===== config.mk =====
export PLATFORM = ihp-sg13g2
export DESIGN_NAME = wbm_rr_arbiter
export DESIGN_NICKNAME = d
export VERILOG_FILES = /design/src/rtl/wbm_rr_arbiter.sv
export SDC_FILE = /design/constraint.sdc
export NUM_CORES = 1
export LEC_CHECK = 0
export ABC_AREA = 1
export BUFFER_PORTS_ARGS = -buffer_cell sg13g2_buf_2
export CAP_MARGIN = 20
export CORE_MARGIN = 22
export CORE_UTILIZATION = 48
export DETAILED_ROUTE_END_ITERATION = 8
export GPL_TIMING_DRIVEN = 0
export PLACE_DENSITY = 0.82
export RECOVER_POWER = 100
export SLEW_MARGIN = 20
export SYNTH_ARGS = -nofsm -noshare
export SYNTH_HDL_FRONTEND = slang
export SYNTH_SLANG_ARGS = --single-unit

===== constraint.sdc =====
create_clock -name wb_clk_i -period 1.74 [get_ports wb_clk_i]
set_clock_uncertainty 0.2 [all_clocks]
set_input_delay 0.087 -clock wb_clk_i [delete_from_list [all_inputs] [get_ports wb_clk_i]]
set_output_delay 0.087 -clock wb_clk_i [all_outputs]
set_load 0.005 [all_outputs]

===== src/rtl/wbm_rr_arbiter.sv =====
// -----------------------------------------------------------------------------
// wbm_rr_arbiter
//   Round-robin arbiter that shares one downstream Wishbone master port
//   between NUM_MASTERS upstream masters. One transaction is in flight at a
//   time. The winner's request is latched and presented downstream as a
//   single-cycle cyc/stb pulse. The response (ack/err/data) is steered back
//   to the winner. A local timeout errors the winner if the slave never
//   answers.
//
//   Sequence per transaction: IDLE -> WAIT (1..TIMEOUT cycles) -> DONE -> IDLE.
//   All outputs are registered.
//
// Ports
//   wb_clk_i / wb_rst_i      clock, synchronous active-high reset
//   wbm_cyc/stb/we_i         per-master control, one bit per master
//   wbm_sel_i                byte selects, master m at [4m+3:4m]
//   wbm_adr_i / wbm_dat_i    address / write data, master m at [32m+31:32m]
//   wbm_dat_o                read data shared by all masters (updates on ack)
//   wbm_ack_o / wbm_err_o    per-master one-cycle response pulses
//   wbs_*_o                  downstream request (latched, cyc/stb one cycle)
//   wbs_dat/ack/err_i        downstream response
//   grant_o                  one-hot current owner, zero when idle
// -----------------------------------------------------------------------------
module wbm_rr_arbiter #(
  parameter int NUM_MASTERS = 2,
  parameter int TIMEOUT     = 1024
) (
  input  logic                      wb_clk_i,
  input  logic                      wb_rst_i,
  input  logic [NUM_MASTERS-1:0]    wbm_cyc_i,
  input  logic [NUM_MASTERS-1:0]    wbm_stb_i,
  input  logic [NUM_MASTERS-1:0]    wbm_we_i,
  input  logic [4*NUM_MASTERS-1:0]  wbm_sel_i,
  input  logic [32*NUM_MASTERS-1:0] wbm_adr_i,
  input  logic [32*NUM_MASTERS-1:0] wbm_dat_i,
  output logic [31:0]               wbm_dat_o,
  output logic [NUM_MASTERS-1:0]    wbm_ack_o,
  output logic [NUM_MASTERS-1:0]    wbm_err_o,
  output logic                      wbs_cyc_o,
  output logic                      wbs_stb_o,
  output logic                      wbs_we_o,
  output logic [3:0]                wbs_sel_o,
  output logic [31:0]               wbs_adr_o,
  output logic [31:0]               wbs_dat_o,
  input  logic [31:0]               wbs_dat_i,
  input  logic                      wbs_ack_i,
  input  logic                      wbs_err_i,
  output logic [NUM_MASTERS-1:0]    grant_o
);

  localparam int IW = (NUM_MASTERS > 1) ? $clog2(NUM_MASTERS) : 1;
  localparam int CW = $clog2(TIMEOUT);

  typedef enum logic [1:0] {
    S_IDLE = 2'd0,
    S_WAIT = 2'd1,
    S_DONE = 2'd2
  } state_e;

  typedef struct packed {
    logic        we;
    logic [3:0]  sel;
    logic [31:0] adr;
    logic [31:0] dat;
  } wb_req_t;

  // ---------------------------------------------------------------------------
  // Per-master request unpacking
  // ---------------------------------------------------------------------------
  wb_req_t                mreq [NUM_MASTERS];
  logic [NUM_MASTERS-1:0] req;

  assign req = wbm_cyc_i & wbm_stb_i;

  for (genvar m = 0; m < NUM_MASTERS; m++) begin : g_unpack
    assign mreq[m] = {wbm_we_i[m], wbm_sel_i[4*m +: 4],
                      wbm_adr_i[32*m +: 32], wbm_dat_i[32*m +: 32]};
  end

  // ---------------------------------------------------------------------------
  // State
  // ---------------------------------------------------------------------------
  state_e                 state_q;
  logic [IW-1:0]          last_q;    // last granted master (rr pointer)
  logic [IW-1:0]          win_q;     // owner of the transaction in flight
  logic [CW-1:0]          cnt_q;     // WAIT cycles elapsed
  logic                   abort_q;   // owner dropped cyc during this WAIT
  logic [NUM_MASTERS-1:0] grant_q;
  logic [NUM_MASTERS-1:0] ack_q;
  logic [NUM_MASTERS-1:0] err_q;
  logic [31:0]            rdat_q;
  logic                   cyc_q;
  wb_req_t                lreq_q;

  // ---------------------------------------------------------------------------
  // Round-robin pick. Offsets are scanned from farthest to nearest so the
  // nearest requester after last_q overwrites the others and wins.
  // ---------------------------------------------------------------------------
  logic          pick_vld_d;
  logic [IW-1:0] pick_idx_d;

  always_comb begin
    int            cand;
    logic [IW-1:0] cidx;
    pick_vld_d = 1'b0;
    pick_idx_d = '0;
    cand       = 0;
    cidx       = '0;
    for (int i = NUM_MASTERS; i >= 1; i--) begin
      cand = (int'(last_q) + i) % NUM_MASTERS;
      cidx = IW'(cand);
      if (req[cidx]) begin
        pick_vld_d = 1'b1;
        pick_idx_d = cidx;
      end
    end
  end

  // One-hot forms of the new pick and of the current owner
  logic [NUM_MASTERS-1:0] grant_d;
  logic [NUM_MASTERS-1:0] win_oh;

  always_comb begin
    grant_d = '0;
    win_oh  = '0;
    for (int m = 0; m < NUM_MASTERS; m++) begin
      grant_d[m] = (pick_idx_d == IW'(m));
      win_oh[m]  = (win_q == IW'(m));
    end
  end

  // ---------------------------------------------------------------------------
  // WAIT-state helpers
  // ---------------------------------------------------------------------------
  logic [CW-1:0] cnt_d;
  logic          abort_d;
  logic          timeout_hit;

  assign cnt_d       = cnt_q + CW'(1);
  // A cyc drop sampled on the same edge as the response also discards it
  assign abort_d     = abort_q | ~wbm_cyc_i[win_q];
  assign timeout_hit = (cnt_q == CW'(TIMEOUT - 1));

  // ---------------------------------------------------------------------------
  // FSM with registered outputs
  // ---------------------------------------------------------------------------
  always_ff @(posedge wb_clk_i) begin
    if (wb_rst_i) begin
      state_q <= S_IDLE;
      last_q  <= IW'(NUM_MASTERS - 1);
      win_q   <= '0;
      cnt_q   <= '0;
      abort_q <= 1'b0;
      grant_q <= '0;
      ack_q   <= '0;
      err_q   <= '0;
      rdat_q  <= '0;
      cyc_q   <= 1'b0;
      lreq_q  <= '0;
    end else begin
      case (state_q)
        S_IDLE: begin
          ack_q <= '0;
          err_q <= '0;
          cyc_q <= 1'b0;
          if (pick_vld_d) begin
            grant_q <= grant_d;
            last_q  <= pick_idx_d;
            win_q   <= pick_idx_d;
            lreq_q  <= mreq[pick_idx_d];
            cyc_q   <= 1'b1;
            cnt_q   <= '0;
            abort_q <= 1'b0;
            state_q <= S_WAIT;
          end
        end

        S_WAIT: begin
          cyc_q   <= 1'b0;
          cnt_q   <= cnt_d;
          abort_q <= abort_d;
          if (wbs_ack_i) begin
            if (!abort_d) begin
              rdat_q <= wbs_dat_i;
              ack_q  <= win_oh;
            end
            state_q <= S_DONE;
          end else if (wbs_err_i || timeout_hit) begin
            if (!abort_d) begin
              err_q <= win_oh;
            end
            state_q <= S_DONE;
          end
        end

        S_DONE: begin
          // Response pulse has been visible for exactly this cycle; the
          // master gets this cycle to drop stb before arbitration resumes.
          ack_q   <= '0;
          err_q   <= '0;
          grant_q <= '0;
          cnt_q   <= '0;
          state_q <= S_IDLE;
        end

        default: begin
          state_q <= S_IDLE;
        end
      endcase
    end
  end

  // ---------------------------------------------------------------------------
  // Outputs
  // ---------------------------------------------------------------------------
  assign wbm_dat_o = rdat_q;
  assign wbm_ack_o = ack_q;
  assign wbm_err_o = err_q;
  assign wbs_cyc_o = cyc_q;
  assign wbs_stb_o = cyc_q;
  assign wbs_we_o  = lreq_q.we;
  assign wbs_sel_o = lreq_q.sel;
  assign wbs_adr_o = lreq_q.adr;
  assign wbs_dat_o = lreq_q.dat;
  assign grant_o   = grant_q;

endmodule


==> results of run 1 <==
placed cells by master, fill, tap and decap left out, types with 5 or more instances in the layout:
| cell | count |
|---|---|
| tiehi | 123 |
| nor2_1 | 24 |
| buf_16 | 16 |
| nor2_2 | 5 |
| buf_2 | 184 |
| o21ai_1 | 52 |
| nand3_1 | 6 |
| buf_4 | 5 |
| dfrbpq_1 | 123 |
| inv_1 | 57 |
| a22oi_1 | 62 |
| nand2_2 | 8 |
| dlygate4sd3_1 | 177 |
| buf_8 | 36 |
| a21oi_1 | 101 |
| a221oi_1 | 10 |
| nor3_1 | 5 |
| buf_1 | 186 |
| nand2_1 | 70 |
| nor2b_1 | 9 |
area by class of cell:
class	instances	area, µm²	area share
Sequential cell	123	6030	0.331
Timing Repair Buffer	510	5660	0.311
Multi-Input combinational cell	364	3370	0.185
Clock buffer	49	1500	0.0827
Tie cell	123	893	0.0491
Buffer	45	390	0.0215
Inverter	55	312	0.0172
Clock inverter	5	27.2	0.00150
critical path: cells and delay by family (launching register included):
kind / cells / cell delay [ns]
buffers and inverters: 4 / 0.57
AO/OA/AOI/OAI: 2 / 0.31
AND/OR/NAND/NOR: 3 / 0.28
flip-flops: 1 / 0.18
final timing paths:
kind	slack (ns)	startpoint	depth (start not counted)	to
worst min-delay path	0.09	wbm_ack_o[0]	2	wbm_ack_o[0]
worst max register to register	0.05	state_q[0]	9	wbs_adr_o[12]
worst min register to register	0.09	wbm_ack_o[0]	2	wbm_ack_o[0]
worst max-delay path	0.05	state_q[0]	9	wbs_adr_o[12]
flip-flops by register name, summed over array words and instances (netlist names):
signal     count
wbm_dat_o     32
wbs_adr_o     32
wbs_cyc_o      1
wbm_ack_o      2
cnt_q         10
state_q        2
abort_q        1
grant_o        2
wbs_we_o       1
win_q          1
wbs_dat_o     32
wbs_sel_o      4
wbm_err_o      2
last_q         1
timing repair:
action,CTS,global route
resized for setup,1,20
pin swaps,1,4
hold endpoints to repair,110,0
hold buffers,177,0
setup endpoints to repair,16,88
setup buffers,1,5
per-layer routing:
metal	vias up	GRT usage
Metal2	3815	0.430
Metal5	-	0
Metal1	3381	-
Metal3	652	0.235
Metal4	15	0.0286
power groups by stage:
stage                     clock network, W  registers [W]  logic, W
final                              0.00390        0.00412   0.00104
after global routing               0.00404        0.00413   0.00110
after CTS                          0.00382        0.00411  0.000960
after global placement                   0        0.00413  0.000652
after detailed placement                 0        0.00413  0.000697
after floorplan                          0        0.00413  0.000300
cells by family after synthesis:
| logic type | Yosys count |
|---|---|
| buffers and inverters | 100 |
| AO/OA/AOI/OAI | 226 |
| AND/OR/NAND/NOR | 138 |
| flip-flops | 123 |
| other | 1 |
through the flow:
stage	util	hold WS [ns]
detailed placement	0.667	0.0555
finish	0.876	0.0854
global placement	0.653	0.0537
floorplan	-	-0.0136
CTS	0.881	0.00740
global route	0.876	0.0809
==> impl_summary.log, run 1 <==
[metrics] most area-consuming cells after synthesis: dfrbpq_1 60%, a21oi_1 9.1%, a22oi_1 6.7%, nand2_1 5.1%, o21ai_1 4.7%
[metrics] Commonest cells post-synth: 123 x dfrbpq_1, 101 x a21oi_1, 71 x nand2_1, 62 x a22oi_1, 53 x inv_1
[metrics] horizontal die dimension: ~190 µm
[metrics] share of the synthesized netlist area taken by xor and xnor gates: 0
[metrics] initial core utilization: 0.485
[metrics] number of register bits inferred by synthesis: 123
[metrics] pin count of the biggest net entering global routing: 17
[metrics] yosys warns: 1
[metrics] Pins Over Slew Limit: 0
[metrics] RD Place Congestion: 0.641
[metrics] biggest area consumer among synthesized cells: dfrbpq_1
[metrics] routed vias/inst: about 6
[metrics] net count of the finished layout: about 1400
[metrics] sequential area share after synthesis: 0.598
[metrics] arrival time reported for the critical path endpoint: between 1.5 and 2 ns
[metrics] Design Power: around 0.0091 W
[metrics] outcome: finished with violations
[metrics] Seq pwr share: 0.455
[metrics] deepest clock path buffer count: 3
[metrics] final standard cell area without fillers: approximately 0.018 mm²
[metrics] period utilisation layout: 0.974
[metrics] total length of routed Metal3 wires: between 15 and 20 mm
[metrics] clock transition time at the flip-flop clock pins of the worst setup and hold paths: approximately 0.020 ns
[metrics] class of the most critical hold timing path: reg -> reg
[metrics] area fraction of the dominant cell type after synthesis: 0.598
[metrics] most instantiated library cell after synthesis: dfrbpq_1
[metrics] post-synthesis cell area: approximately 0.01 mm²
[metrics] synthesized-area fraction occupied by ao, oa, aoi and oai cells: 0.220
[metrics] detailed-routed wire length on Metal4: around 5.1 mm
[metrics] Final Setup Violations: 0
[metrics] Yosys cell types: 25
[metrics] max-fanout violation count: 1
[metrics] maximum clock frequency: approximately 600 MHz
[metrics] start-to-end type of the worst setup path: reg -> reg
[metrics] number of global-route vias before repair: around 7600
[metrics] I/O pins: between 200 and 300
[metrics] switching fraction of total power: 0.195
[metrics] average cell area after synthesis: ~17 µm²
[metrics] ANT nets after route: 0
[metrics] area added between synthesis and finish: 80.5%
[metrics] antenna diode count: 0
[metrics] n_taps: 0
[metrics] highest metal used: Metal5
[metrics] Core Box Area: just over 0.02 mm²
[metrics] kind of end point of the critical path: flop
[metrics] CTS tree: done
[metrics] 1st-iter DRT viols: around 800
[metrics] failing checks: max-fanout violations
[metrics] clock period minus worst slack: ~1.7 ns
[metrics] cell with the largest stage delay on the worst path: buf_1
[metrics] total grt overflow: 0
[metrics] largest voltage drop on the vdd net: just under 7000 µV
[metrics] Setup WS pre-CTS: -0.0416 ns
[metrics] Metal2 layer wirelength in the final routing: about 22 mm
[metrics] leakage power: roughly 370 nW
[metrics] number of instances in the synthesized netlist: slightly below 600
[metrics] DPL Wire Length: approximately 25 mm
[metrics] first-pass GRT wire length: 64.7 mm
[metrics] Via Count: roughly 8000
[metrics] worst path setup slack after routing: between 0.04 and 0.05 ns
[metrics] clock latency of the later-clocked register in the worst-skew pair: about 0.36 ns
[metrics] area share of and/or/nand/nor cells after synthesis: 0.113
[metrics] wire length per cell: approximately 35 µm
[metrics] top flip-flop cell by instance count after synthesis: dfrbpq_1
[metrics] measured slew at the worst slew-check pin: 0.275 ns
[metrics] fin cells: between 1000 and 1500
[metrics] kind of start point of the critical path: flop
[metrics] peak per-stage delay on the critical path: between 0.2 and 0.25 ns
[metrics] total number of H-tree levels: 5
[metrics] part of the power in the clock network: 0.430
[metrics] Die Span Y: about 190 µm
[metrics] total instance count after detailed placement: 1037
[metrics] Critical Path RT: approximately 1.7 ns
[metrics] share of post-route cells with drive strength above 1: 0.206
[metrics] placed cell area: between 0.01 and 0.015 mm²
[metrics] total global routing track utilization: 0.167
[metrics] DRC errors left: 0
[metrics] full die area: approximately 0.036 mm²
[metrics] sum of negative setup slack: 0 ns
[metrics] slew margin rel.: 0.890
[metrics] Net Sw Power: 0.00177 W
[metrics] cell-by-cell trace of the critical path: buf_8 > nor2_1 > nand2_2 > nor2_1 > buf_4 > buf_1 > buf_1 > a22oi_1 > o21ai_1
[metrics] cts bufs inserted: 49
[metrics] critical path fanouts, max: 8
[metrics] number of violations of the max-capacitance limit: 0
[metrics] combinational family with the most area after synthesis: compound AO/OA/AOI/OAI gates
[metrics] total number of clock tree sinks: approximately 120
[metrics] Comb power frac: 0.115
[metrics] port buffer count: 285
[metrics] total internal power: between 0.007 and 0.008 W
[metrics] placement row count: 38
[metrics] mux cell area share after synthesis: 0
[metrics] number of antenna violations at the first check in global routing: 0
[metrics] clock root cell: buf_8
[metrics] first drt pass iteration count: 5
[metrics] count of fill cells added during filler insertion: 610
[metrics] final number of hold-violating endpoints: 0
[metrics] final wirelength: 45.0 mm
[metrics] Power Dens Cells: between 400 and 500 mW/mm²
(Power assumes the default switching activity.)
==> inputs of run 2 (changes only) <==
SETUP_SLACK_MARGIN = 0.15   (was default)
==> run 2 against run 1 <==
Effect of this change:
- the flow still finishes with violations (max-fanout violations)
- clock-buffer cell count unchanged
- total power grew 0.52%
- die area is the same
- hold slack worse by 0.0018 ns
- sequential power is essentially flat
- clock power about the same
- non-clock buffer count grew 10
- first-iteration DRC count grew 4.9%
- via count grew 1.3%
- sequential share of layout area down 0.23 points
- cell area up 0.83%
==> impl_summary.log, run 2 (same netlist as run 1, synthesis figures left out) <==
[metrics] outcome: finished with violations
[metrics] failing checks: max-fanout violations
[metrics] deepest clock path buffer count: 3 (unchanged)
[metrics] clock latency of the later-clocked register in the worst-skew pair: 0.36 ns (about the same)
[metrics] placed cell area: 0.0138 mm² (unchanged)
[metrics] Pins Over Slew Limit: 0 (unchanged)
[metrics] most common cell type on the critical path: buf_1
[metrics] port buffer count: 285 (unchanged)
[metrics] final wirelength: 45.6 mm (+1.3%)
[metrics] family of cells with the greatest summed delay on the critical path: buffers and inverters
[metrics] commonest non-fill, non-tap cell in the layout: buf_2
[metrics] full die area: 0.0357 mm² (unchanged)
[metrics] sum of negative setup slack: 0 ns (unchanged)
[metrics] horizontal die dimension: 189 µm (unchanged)
[metrics] cell-by-cell trace of the critical path: buf_8 > nor2_2 > nand2_2 > nor2_1 > buf_1 > buf_1 > buf_1 > a22oi_1 > o21ai_1
[metrics] startpoint of the worst register-to-register path: state_q[0]
[metrics] final standard cell area without fillers: 0.0183 mm² (+0.83%)
[metrics] antenna diode count: 0 (unchanged)
[metrics] number of global-route vias before repair: 7745 (+1.7%)
[metrics] kind of end point of the critical path: flop
[metrics] final number of hold-violating endpoints: 0 (unchanged)
[metrics] maximum clock frequency: 614 MHz (+4.0%)
[metrics] period utilisation layout: 0.936 (-0.0374)
[metrics] first-pass GRT wire length: 64.9 mm (+0.26%)
[metrics] total number of H-tree levels: 5 (unchanged)
[metrics] R2R Path End: wbs_dat_o[6]
[metrics] Worst Reg-to-Reg Cells: 9 (unchanged)
[metrics] number of antenna violations at the first check in global routing: 0 (unchanged)
[metrics] CTS tree: done
[metrics] max-fanout violation count: 1 (unchanged)
[metrics] final-layout worst hold slack: 0.0836 ns (-0.00181 ns)
[metrics] total grt overflow: 0 (unchanged)
[metrics] internal reg-to-reg setup slack: 0.11 ns (+0.07 ns)
[metrics] first drt pass iteration count: 5 (unchanged)
[metrics] leading cell types in the layout, fill and taps excluded: 193 x buf_2, 184 x buf_1, 177 x dlygate4sd3_1
[metrics] Via Count: 7967 (+1.3%)
[metrics] arrival time reported for the critical path endpoint: 1.65 ns (-0.04 ns)
[metrics] critical path fanouts, max: 8 (unchanged)
[metrics] n_taps: 0 (unchanged)
[metrics] initial core utilization: 0.485 (unchanged)
[metrics] pin count of the biggest net entering global routing: 17 (unchanged)
[metrics] timing endpoint of the critical path: wbs_dat_o[6]
[metrics] Final Setup Violations: 0 (unchanged)
[metrics] Stages on worst setup path: 9 (unchanged)
[metrics] Critical Path RT: 1.76 ns (+0.02 ns)
[metrics] largest voltage drop on the vdd net: 6000 µV (-12%)
[metrics] DRC errors left: 0 (unchanged)
[metrics] kind of start point of the critical path: flop
[metrics] clock transition time at the flip-flop clock pins of the worst setup and hold paths: 0.03 ns (about the same)
[metrics] cts bufs inserted: 49 (unchanged)
[metrics] count of fill cells added during filler insertion: 591 (-3.1%)
[metrics] setup repair after global routing missed its margin: no
[metrics] total number of clock tree sinks: 123 (unchanged)
[metrics] worst path setup slack after routing: 0.111 ns (+0.0651 ns)
[metrics] clock period minus worst slack: 1.63 ns (-0.0651 ns)
[metrics] ANT nets after route: 0 (unchanged)
[metrics] worst path bufs/invs: 4 (unchanged)
[metrics] measured slew at the worst slew-check pin: 0.241 ns (-0.0335 ns)
[metrics] clock root cell: buf_8
[metrics] placement row count: 38 (unchanged)
[metrics] Power Dens Cells: 497 mW/mm² (-0.30%)
[metrics] peak per-stage delay on the critical path: 0.21 ns (about the same)
[metrics] Die Span Y: 189 µm (unchanged)
[metrics] routed vias/inst: 6.20 (+0.53%)
[metrics] number of violations of the max-capacitance limit: 0 (unchanged)
[metrics] I/O pins: 287 (unchanged)
[metrics] RD Place Congestion: 0.641 (unchanged)
[metrics] net count of the finished layout: 1459 (+0.69%)
[metrics] area added between synthesis and finish: 82.0%
[metrics] DPL Wire Length: 24.8 mm (unchanged)
[metrics] timing startpoint of the critical path: state_q[0]
[metrics] slew margin rel.: 0.904 (+0.0134)
[metrics] Core Box Area: 0.0208 mm² (unchanged)
[metrics] class of the most critical hold timing path: reg -> reg
[metrics] Setup WS pre-CTS: -0.0416 ns (unchanged)
[metrics] Design Power: 0.00911 W (+0.52%)
[metrics] 1st-iter DRT viols: 853 (+4.9%)
[metrics] leakage power: 363 nW (-1.1%)
[metrics] share of post-route cells with drive strength above 1: 0.217 (+0.0109)
[metrics] total global routing track utilization: 0.166 (-0.000355)
[metrics] wire length per cell: 35.5 µm (+0.52%)
[metrics] start-to-end type of the worst setup path: reg -> reg
[metrics] cell with the largest stage delay on the worst path: buf_1
==> run 2: cell types whose count changed in the layout (fill, tap and decap cells not counted), sizes merged <==
cell / previous run / this run
buf: 427 / 437
==> run 2: what timing repair did <==
item                       CTS  global route
setup endpoints to repair   88           103
setup buffers                2            14
pin swaps                    3             9
hold endpoints to repair   110             0
resized for setup            9            46
hold buffers               177             0
==> run 2: how the worst min path moves through the flow <==
stage	startpoint	endpoint	slack (ns)	cells after the start
3_5_place_dp	wbm_dat_i[36]	wbs_dat_o[4]	0.06	3
3_3_place_gp	wbm_adr_i[42]	wbs_adr_o[10]	0.05	3
6_report	wbm_dat_o[24]	wbm_dat_o[24]	0.08	2
5_1_grt	wbm_adr_i[59]	wbs_adr_o[27]	0.09	4
2_1_floorplan	wbm_adr_i[42]	wbs_adr_o[10]	-0.01	2
4_1_cts	wbm_stb_i[1]	grant_o[0]	0.007	7
==> run 2: where the power goes <==
group          switching, W  total [W]  internal [W]
clock network       0.00120    0.00393       0.00273
logic              0.000528    0.00106      0.000527
registers         0.0000746    0.00413       0.00405
total               0.00180    0.00911       0.00731
==> run 2: routing by layer <==
metal,part of all wire,global-route usage,wire [µm],up-vias
Metal4,0.11,0.0308,5020,29
Metal2,0.48,0.424,21800,3864
Metal3,0.41,0.234,18600,673
Metal1,-,-,-,3401
Metal5,0.0045,0.00156,206,-
==> run 2: cell type report <==
cell class | count | area [µm²] | share of cell area
Sequential cell | 123 | 6030 | 0.329
Timing Repair Buffer | 520 | 5800 | 0.317
Inverter | 55 | 316 | 0.0172
Tie cell | 123 | 893 | 0.0487
Clock buffer | 49 | 1500 | 0.0820
Multi-Input combinational cell | 364 | 3370 | 0.184
Buffer | 45 | 386 | 0.0211
Clock inverter | 5 | 27.2 | 0.00148
==> run 2: through the flow <==
stage          cells  utilization
2_1_floorplan    710            -
3_3_place_gp     995        0.653
3_5_place_dp    1037        0.667
4_1_cts         1270        0.882
5_1_grt         1284        0.883
6_report        1284        0.883
==> run 2: tightest hold or removal path, delay by kind of cell (launching register included) <==
family	cells	cell delay [ns]
AO/OA/AOI/OAI	1	0.05
buffers and inverters	1	0.03
flip-flops	1	0.17
==> inputs of run 3 (changes only) <==
PLACE_DENSITY = default   (was 0.82)
PLACE_DENSITY_LB_ADDON = 0.15   (was default)
==> run 3 against run 2 <==
Effect of this change:
- the run still ends with max-fanout violations unresolved
- hold slack lost 0.051 ns
- combinational power hardly changed
- die area unchanged
- critical endpoint is now wbm_err_o[1]
- largest power group unchanged
==> impl_summary.log, run 3 (same netlist as run 1, synthesis figures left out) <==
[metrics] total number of clock tree sinks: 123 (unchanged)
[metrics] part of the power in the clock network: 0.430 (about the same)
[metrics] R2R Path End: wbm_err_o[1]
[metrics] first drt pass iteration count: 4 (-1)
[metrics] switching fraction of total power: 0.192 (-0.00523)
[metrics] Core Box Area: 0.0208 mm² (unchanged)
[metrics] placed cell area: 0.0138 mm² (unchanged)
[metrics] commonest non-fill, non-tap cell in the layout: buf_2
[metrics] number of global-route vias before repair: 7486 (-3.3%)
[metrics] deepest clock path buffer count: 3 (unchanged)
[metrics] Seq pwr share: 0.456 (+0.003)
[metrics] DPL Wire Length: 24.3 mm (-1.9%)
[metrics] cts bufs inserted: 49 (unchanged)
[metrics] family of cells with the greatest summed delay on the critical path: simple AND/OR/NAND/NOR gates
[metrics] clock latency of the later-clocked register in the worst-skew pair: 0.36 ns (about the same)
[metrics] slew margin rel.: 0.905 (+0.00174)
[metrics] full die area: 0.0357 mm² (unchanged)
[metrics] DRC errors left: 0 (unchanged)
[metrics] clock root cell: buf_8
[metrics] clock transition time at the flip-flop clock pins of the worst setup and hold paths: 0.02 ns (about the same)
[metrics] Die Span Y: 189 µm (unchanged)
[metrics] hold path startpoint: wbm_stb_i[1]
[metrics] Net Sw Power: 0.00174 W (-3.4%)
[metrics] worst hold endpoint: grant_o[1]
[metrics] total internal power: 0.00730 W (-0.14%)
[metrics] total instance count after detailed placement: 1037 (unchanged)
[metrics] Worst Reg-to-Reg Cells: 10 (+1)
[metrics] total global routing track utilization: 0.160 (-0.00601)
[metrics] share of post-route cells with drive strength above 1: 0.216 (-0.000379)
[metrics] Stages on worst setup path: 10 (+1)
[metrics] most common cell type on the critical path: nand2_2
[metrics] arrival time reported for the critical path endpoint: 1.70 ns (+0.05 ns)
[metrics] kind of end point of the critical path: flop
[metrics] startpoint of the worst register-to-register path: cnt_q[0]
[metrics] 1st-iter DRT viols: 796 (-6.7%)
[metrics] Via Count: 7679 (-3.6%)
[metrics] number of violations of the max-capacitance limit: 0 (unchanged)
[metrics] horizontal die dimension: 189 µm (unchanged)
[metrics] ANT nets after route: 0 (unchanged)
[metrics] total grt overflow: 0 (unchanged)
[metrics] I/O pins: 287 (unchanged)
[metrics] maximum clock frequency: 604 MHz (-1.6%)
[metrics] placement row count: 38 (unchanged)
[metrics] n_taps: 0 (unchanged)
[metrics] internal reg-to-reg setup slack: 0.08 ns (-0.03 ns)
[metrics] final wirelength: 43.7 mm (-4.1%)
[metrics] peak per-stage delay on the critical path: 0.23 ns (+0.02 ns)
[metrics] leading cell types in the layout, fill and taps excluded: 194 x buf_2, 178 x buf_1, 177 x dlygate4sd3_1
[metrics] number of antenna violations at the first check in global routing: 0 (unchanged)
[metrics] period utilisation layout: 0.952 (+0.0153)
[metrics] setup repair after global routing missed its margin: yes
[metrics] antenna diode count: 0 (unchanged)
[metrics] Power Dens Cells: 496 mW/mm² (-0.19%)
[metrics] class of the most critical hold timing path: in -> reg
[metrics] start-to-end type of the worst setup path: reg -> reg
[metrics] wire length per cell: 34.2 µm (-3.6%)
[metrics] max-fanout violation count: 1 (unchanged)
[metrics] leakage power: 356 nW (-2.0%)
[metrics] cell-by-cell trace of the critical path: nand2_2 > nor3_2 > nand3_1 > nor3_1 > nand3_1 > nand2_2 > nand2_2 > nand2_2 > nand2_2 > nor2b_2
[metrics] final standard cell area without fillers: 0.0182 mm² (-0.59%)
[metrics] fin cells: 1277 (-0.55%)
[metrics] outcome: finished with violations
[metrics] final number of hold-violating endpoints: 0 (unchanged)
[metrics] net count of the finished layout: 1452 (-0.48%)
[metrics] cell with the largest stage delay on the worst path: nor3_1
[metrics] hold-critical path depth: 7 (+5)
[metrics] Critical Path RT: 1.78 ns (+0.02 ns)
[metrics] Final Setup Violations: 0 (unchanged)
[metrics] routed vias/inst: 6.01 (-3.1%)
[metrics] Storage cell area: 0.00603 mm² (about the same)
[metrics] critical path fanouts, max: 4 (-4)
[metrics] total area of multi-input combinational cells: 0.00337 mm² (-0.11%)
[metrics] Core Util, Final: 0.878 (-0.00525)
[metrics] CTS tree: done
[metrics] kind of start point of the critical path: flop
[metrics] clock period minus worst slack: 1.66 ns (+0.0266 ns)
[metrics] failing checks: max-fanout violations
[metrics] Pins Over Slew Limit: 0 (unchanged)
[metrics] Design Power: 0.00904 W (-0.79%)
[metrics] final-layout worst hold slack: 0.0328 ns (-0.0508 ns)
[metrics] worst path bufs/invs: 0 (-4)
[metrics] measured slew at the worst slew-check pin: 0.237 ns (-0.00436 ns)
[metrics] initial core utilization: 0.485 (unchanged)
[metrics] first-pass GRT wire length: 62.2 mm (-4.2%)
[metrics] count of fill cells added during filler insertion: 655 (+11%)
[metrics] largest voltage drop on the vdd net: 10100 µV (+68%)
[metrics] Comb power frac: 0.114 (-0.002)
[metrics] pin count of the biggest net entering global routing: 17 (unchanged)
[metrics] total number of H-tree levels: 5 (unchanged)
[metrics] port buffer count: 285 (unchanged)
[metrics] RD Place Congestion: 0.630 (-1.6%)
[metrics] area added between synthesis and finish: 80.9%
==> run 3: worst register-to-register path, delay by kind of cell (launching register included) <==
kind,cells,stage delay [ns]
DFF,1,0.21
and+or+nand+nor,10,1.13
==> run 3: timing repair <==
| item | in CTS | in global routing |
|---|---|---|
| hold buffers | 177 | 0 |
| endpoints found under the hold margin | 110 | 0 |
| setup buffers | 2 | 7 |
| pin swaps | 2 | 7 |
| setup endpoints to repair | 49 | 96 |
| gates resized for setup | 6 | 37 |
==> run 3: power by group through the flow <==
stage | Clock, W | Sequential, W | Combinational [W]
after global placement | 0 | 0.00413 | 0.000652
after floorplan | 0 | 0.00413 | 0.000300
final | 0.00389 | 0.00412 | 0.00103
after detailed placement | 0 | 0.00413 | 0.000691
after CTS | 0.00382 | 0.00411 | 0.000954
after global routing | 0.00401 | 0.00413 | 0.00109
==> run 3: layout make-up <==
cell class,count,area share
inverter,55,0.0171
clock inverter,5,0.00149
timing repair buffer,513,0.314
buffer,45,0.0205
multi-input combinational,364,0.185
tie,123,0.0490
clock buffer,49,0.0825
sequential,123,0.331
==> run 3: per-layer routing <==
layer,global-route usage,wire length [µm],share of wire,vias to the layer above
Metal5,0,67,0.0015,-
Metal3,0.220,17000,0.39,566
Metal4,0.0407,4980,0.11,11
Metal1,-,-,-,3392
Metal2,0.408,21600,0.49,3710
==> run 3: worst max-delay path by stage <==
stage,from,endpoint
after floorplan,cnt_q[0],wbm_err_o[0]
after global placement,cnt_q[0],wbm_err_o[1]
after detailed placement,state_q[0],wbm_dat_o[12]
after CTS,state_q[0],wbm_dat_o[15]
after global routing,state_q[0],wbs_adr_o[19]
final,cnt_q[0],wbm_err_o[1]
==> run 3: stage by stage <==
stage | TNS [ns] | worst slack [ns]
2_1_floorplan | 0 | 0.364
3_5_place_dp | -0.0788 | -0.0177
4_1_cts | 0 | 0.150
5_1_grt | 0 | 0.0315
3_3_place_gp | 0 | 0.175
6_report | 0 | 0.0842
